==> src/rtl/apb_comp.sv <==
// apb_comp -- APB completer with 64 x 32-bit word storage and programmable wait states.
//
// Ports:
//   pclk      in   sole clock, rising edge
//   preset_n  in   synchronous active-low reset
//   paddr     in   byte address; word index is paddr[7:2]
//   pprot     in   protection attributes (accepted, no effect)
//   psel      in   completer select
//   penable   in   ACCESS phase indicator
//   pwrite    in   1 = write, 0 = read
//   pwdata    in   write data
//   pstrb     in   write byte strobes (ignored on reads)
//   prdata    out  read data; 0 except during a good read completion
//   pready    out  transfer completion
//   pslverr   out  transfer error (misaligned or address >= 0x100)
//
// Handshake: a transfer completes on the rising edge where pready=1. pready
// is asserted only in the ACCESS state with psel and penable high once the
// wait counter reaches WAIT_STATES. Write data commits and read data is valid
// on that same completing edge; bus values present at that edge are used.
// The FSM state is held in the signal 'state' for checker binding.
module apb_comp #(
  parameter int DATA_WIDTH  = 32,
  parameter int ADDR_WIDTH  = 32,
  parameter int WAIT_STATES = 1
) (
  input  logic                    pclk,
  input  logic                    preset_n,
  input  logic [ADDR_WIDTH-1:0]   paddr,
  input  logic [2:0]              pprot,
  input  logic                    psel,
  input  logic                    penable,
  input  logic                    pwrite,
  input  logic [DATA_WIDTH-1:0]   pwdata,
  input  logic [DATA_WIDTH/8-1:0] pstrb,
  output logic [DATA_WIDTH-1:0]   prdata,
  output logic                    pready,
  output logic                    pslverr
);

  localparam int         NBYTES = DATA_WIDTH / 8;
  localparam logic [3:0] WS     = 4'(WAIT_STATES);

  typedef enum logic [1:0] {
    IDLE   = 2'd0,
    SETUP  = 2'd1,
    ACCESS = 2'd2
  } state_t;

  state_t                  state;
  logic [3:0]              count;
  logic [DATA_WIDTH-1:0]   mem [64];
  logic [5:0]              idx;
  logic                    addr_err;
  logic                    unused_prot;

  // Protection attributes are accepted but never affect behaviour.
  assign unused_prot = ^pprot;

  assign idx      = paddr[7:2];
  assign addr_err = (paddr[1:0] != 2'b00) || (|paddr[ADDR_WIDTH-1:8]);

  // Gated by preset_n so the outputs are quiet during the reset cycle itself,
  // even though the registered state only clears at the reset edge. This
  // also keeps a transfer caught by reset from completing or writing.
  assign pready  = preset_n && (state == ACCESS) && psel && penable && (count == WS);
  assign pslverr = pready && addr_err;
  assign prdata  = (pready && !pwrite && !addr_err) ? mem[idx] : '0;

  always_ff @(posedge pclk) begin
    if (!preset_n) begin
      state <= IDLE;
      count <= '0;
      for (int i = 0; i < 64; i++) begin
        mem[i] <= '0;
      end
    end else begin
      if (!psel) begin
        state <= IDLE;
      end else begin
        case (state)
          IDLE: begin
            // penable high while idle is not a valid start; stay put.
            if (!penable) state <= SETUP;
          end
          SETUP: begin
            state <= ACCESS;
            count <= '0;
          end
          ACCESS: begin
            if (pready) begin
              state <= IDLE;
            end else if (count != WS) begin
              // Holds at WS if penable drops, so the counter never wraps.
              count <= count + 4'd1;
            end
          end
          default: state <= IDLE;
        endcase
      end

      if (pready && pwrite && !addr_err) begin
        for (int b = 0; b < NBYTES; b++) begin
          if (pstrb[b]) mem[idx][8*b +: 8] <= pwdata[8*b +: 8];
        end
      end
    end
  end

endmodule

==> config.mk <==
export PLATFORM = ihp-sg13g2
export DESIGN_NAME = apb_comp
export DESIGN_NICKNAME = d
export VERILOG_FILES = /design/src/rtl/apb_comp.sv
export SDC_FILE = /design/constraint.sdc
export NUM_CORES = 2
export LEC_CHECK = 0
export BUFFER_PORTS_ARGS = -buffer_cell sg13g2_buf_2
export CAP_MARGIN = 15
export CORE_MARGIN = 25
export CORE_UTILIZATION = 58
export CTS_BUF_LIST = sg13g2_buf_8
export CTS_CLUSTER_DIAMETER = 40
export DETAILED_ROUTE_END_ITERATION = 8
export HOLD_SLACK_MARGIN = 0.12
export PLACE_DENSITY = 0.89
export SETUP_SLACK_MARGIN = 0.02
export SLEW_MARGIN = 10
export SYNTH_ARGS = -nofsm -noshare
export SYNTH_HDL_FRONTEND = slang
export SYNTH_SLANG_ARGS = --single-unit
==> constraint.sdc <==
create_clock -name pclk -period 2.1 [get_ports pclk]
set_clock_uncertainty 0.05 [all_clocks]
set_input_delay 0.42 -clock pclk [delete_from_list [all_inputs] [get_ports pclk]]
set_output_delay 0.42 -clock pclk [all_outputs]
set_load 0.02 [all_outputs]
==> results.ini <==
[yosys]
yosys_warning_count=1
post_synthesis_cell_area_um2=199000
synth_area_per_cell_um2=20.4
synth.top_cells.by_area=sg13g2_dfrbpq_1 (51%), sg13g2_mux2_1 (22%), sg13g2_and2_1 (9.6%)
ys_ff_latch=2054
part_of_the_yosys_area_used_for_sequential_elements_pct=50.6
yosysTopAreaCell=sg13g2_dfrbpq_1
fraction_of_post_synthesis_cell_area_in_the_top_cell_type_by_area_pct=50.6
dominantRegCellSynth=sg13g2_dfrbpq_1
synth.distinct_cells=31
postSynthCellCount=9733

[route]
wirelength_mm=711
detail_route.drc_violations=0
drt-initial-drc-count=16300
drt_pass1_iterations=6
route.vias.total=108000
ant_nets=0
wl_per_cell_um=51.9
vias_per_cell=7.91

[hold_path]
worst_hold_path_type=in2reg
hold_path.startpoint=pwdata[18]
timing.hold.worst_path_depth=2

[power]
pwr-share-comb_pct=5.6
pwr-share-clk_pct=37.1
power.density_cell_area_nw_per_um2=368
largest_voltage_drop_on_the_vdd_net_mv=9.05
power_report.internal_total_uw=74300
p_leak_uw=8.23
power.switching_fraction_pct=19.5
total_power_uw=92300
seq_power_share_pct=57.3
total_switching_power_uw=18000

[setup_path]
required_ps=1630
critical_path_peak_fanout=8
cp-startpoint=paddr[2]
cp.arrival_ps=2240
type_of_the_setup_path_with_the_least_slack=in2out
cp-end-kind=output pin
worst_case_register_to_register_setup_slack_ps=-210
ff2ff_path_depth=14
startpoint_type=primary input
reg2reg_from=state[0]

[clock_network]
htree_num_levels=6
clock-root-buffer=sg13g2_buf_8
worstSkewPairLatency_ps=530
clkSlewWorstSetupHoldPaths_ps=30
tritoncts=done
cts.sink_count=2054
clk_buf_depth=4
total_clock_buffers_created_by_cts=465

[sta]
grt_setup_unrepaired=true
maxClockFrequency_ghz=0.368
share_of_the_clock_period_used_by_the_worst_path_after_layout_pct=129
setup_viol=2082
worst_slew_pin_slew_ps=506
max_fanout_violation_count=1
totalNegativeSetupSlack_ps=-388380
post-route-min-period_ps=2710
timing.max_slew.rel_slack_pct=79.8
hold_viol=0
timing.final.max_slew_violations=0
final.setup.worst_slack_ps=-614

[floorplan]
well_tap_count=0
floorplan.die_area_um2=404000
chip_height_um=635
floorplan.initialDensity_pct=58.4
num_io_pins=110
die_x_um=635
core_area_um2=340000
floorplan.rows=154

[global_route]
grt_start_max_net_pins=17
groute.usage.overall_pct=19.2
grt_first_pass_wirelength_mm=883
globalRouteOverflowTotal=0
number_of_global_route_vias_before_repair=96100
initial_antenna_violation_count=11

[layout]
final_layout_size_suffix_gt1_share_pct=15.8
finalCoreUtilization_pct=73.6
design.final.nets=13500
synthToLayoutAreaGrowth_pct=26.0

[job]
cap_viol_max_count=0

[outcome]
violations=max-fanout violations, negative setup slack
run_status=finished, violations left

[place]
place_congestion=0.535
dp_worst_setup_slack_ps=-865
dp_hpwl_mm=385
io_buffer_count=106

critical path, cell delays in order:
cell and delay (ps):
sg13g2_buf_16 80, sg13g2_buf_16 80, sg13g2_buf_1 80, sg13g2_nor2_2 60
sg13g2_buf_8 90, sg13g2_buf_16 80, sg13g2_buf_8 90, sg13g2_a22oi_1 110
sg13g2_o21ai_1 110, sg13g2_o21ai_1 370, sg13g2_and4_2 330, sg13g2_a21oi_2 130
sg13g2_buf_8 120, sg13g2_buf_16 70
flip-flops by register name (all words and copies together), names as in the netlist:
| register | cells |
|---|---|
| state | 2 |
| mem | 2048 |
| count | 4 |
per-stage QoR:
step | std cells | area, um^2 | hold WS (ps)
after floorplan | 11800 | 214000 | 275
after global placement | 12800 | 226000 | 279
after detailed placement | 12800 | 226000 | 299
after CTS | 13600 | 247000 | 167
after global routing | 13700 | 250000 | 152
final | 13700 | 250000 | 271
final cells by class:
class / count / area, um^2
Timing Repair Buffer: 2319 / 33400
Clock buffer: 543 / 12800
Inverter: 23 / 136
Fill cell: 11000 / 89900
Multi-Input combinational cell: 6491 / 86700
Tie cell: 2054 / 14900
Antenna cell: 5 / 27.2
Sequential cell: 2054 / 101000
Clock inverter: 217 / 1770
synth_stat cells (179+ instances only):
library cell     instances
sg13g2_mux2_1         2408
sg13g2_and2_1         2103
sg13g2_dfrbpq_1       2054
sg13g2_buf_1           598
sg13g2_a22oi_1         360
sg13g2_buf_4           332
sg13g2_o21ai_1         227
sg13g2_nand3_1         212
sg13g2_nand2_1         208
sg13g2_buf_2           199
sg13g2_a21oi_1         196
sg13g2_a221oi_1        179
cells in the final DEF, fill, tap and decap left out, types with 136 or more instances in the layout:
master           synthesis  final
sg13g2_a221oi_1        179    179
sg13g2_nand2b_1        138    136
sg13g2_tiehi             1   2054
sg13g2_mux2_1         2408   2401
sg13g2_a22oi_1         360    360
sg13g2_buf_1           598   1049
sg13g2_buf_2           199    350
sg13g2_buf_16           18    166
sg13g2_buf_8            17    996
sg13g2_dfrbpq_1       2054   2042
sg13g2_o21ai_1         227    227
sg13g2_nand3_1         212    212
sg13g2_buf_4           332    269
sg13g2_and2_1         2103   2098
metal layers:
layer   vias up  routed length (um)  track usage [%]
Metal1    41100                   -                -
Metal2    51500              290000             45.8
Metal3    14700              254000             26.3
Metal4     1108              158000             7.25
Metal5        -                8270           0.0787
final timing paths:
kind,to
setup / recovery,prdata[22]
hold / removal,mem[21][18]
setup reg to reg,mem[37][2]
hold reg to reg,count[1]
logic make-up (layout without fill, tap and decap cells):
| logic type | count (synthesis) | in the layout | synth area share (%) |
|---|---|---|---|
| AOI/OAI and AO/OA | 1036 | 1036 | 5.68 |
| DFF | 2054 | 2054 | 50.6 |
| other | 1 | 2059 | 0.00365 |
| and+or+nand+nor | 2930 | 2930 | 13.3 |
| muxes | 2525 | 2525 | 24.2 |
| buffers and inverters | 1187 | 3102 | 6.19 |
what timing repair did:
| item | CTS | global route |
|---|---|---|
| resized for setup | 565 | 284 |
| setup buffers | 76 | 95 |
| hold buffers | 31 | 1 |
| pin swaps | 178 | 134 |
| endpoints found under the setup margin | 1036 | 2082 |
| endpoints found under the hold margin | 80 | 1 |
power by group through the flow:
stage,clock [uW],sequential [uW],combinational [uW]
floorplan,0,53400,2070
global placement,0,53400,3820
detailed placement,0,53400,3910
CTS,32100,52900,4280
global route,34900,52900,5270
finish,34200,52900,5200
Power figures use the tool's default switching activity.
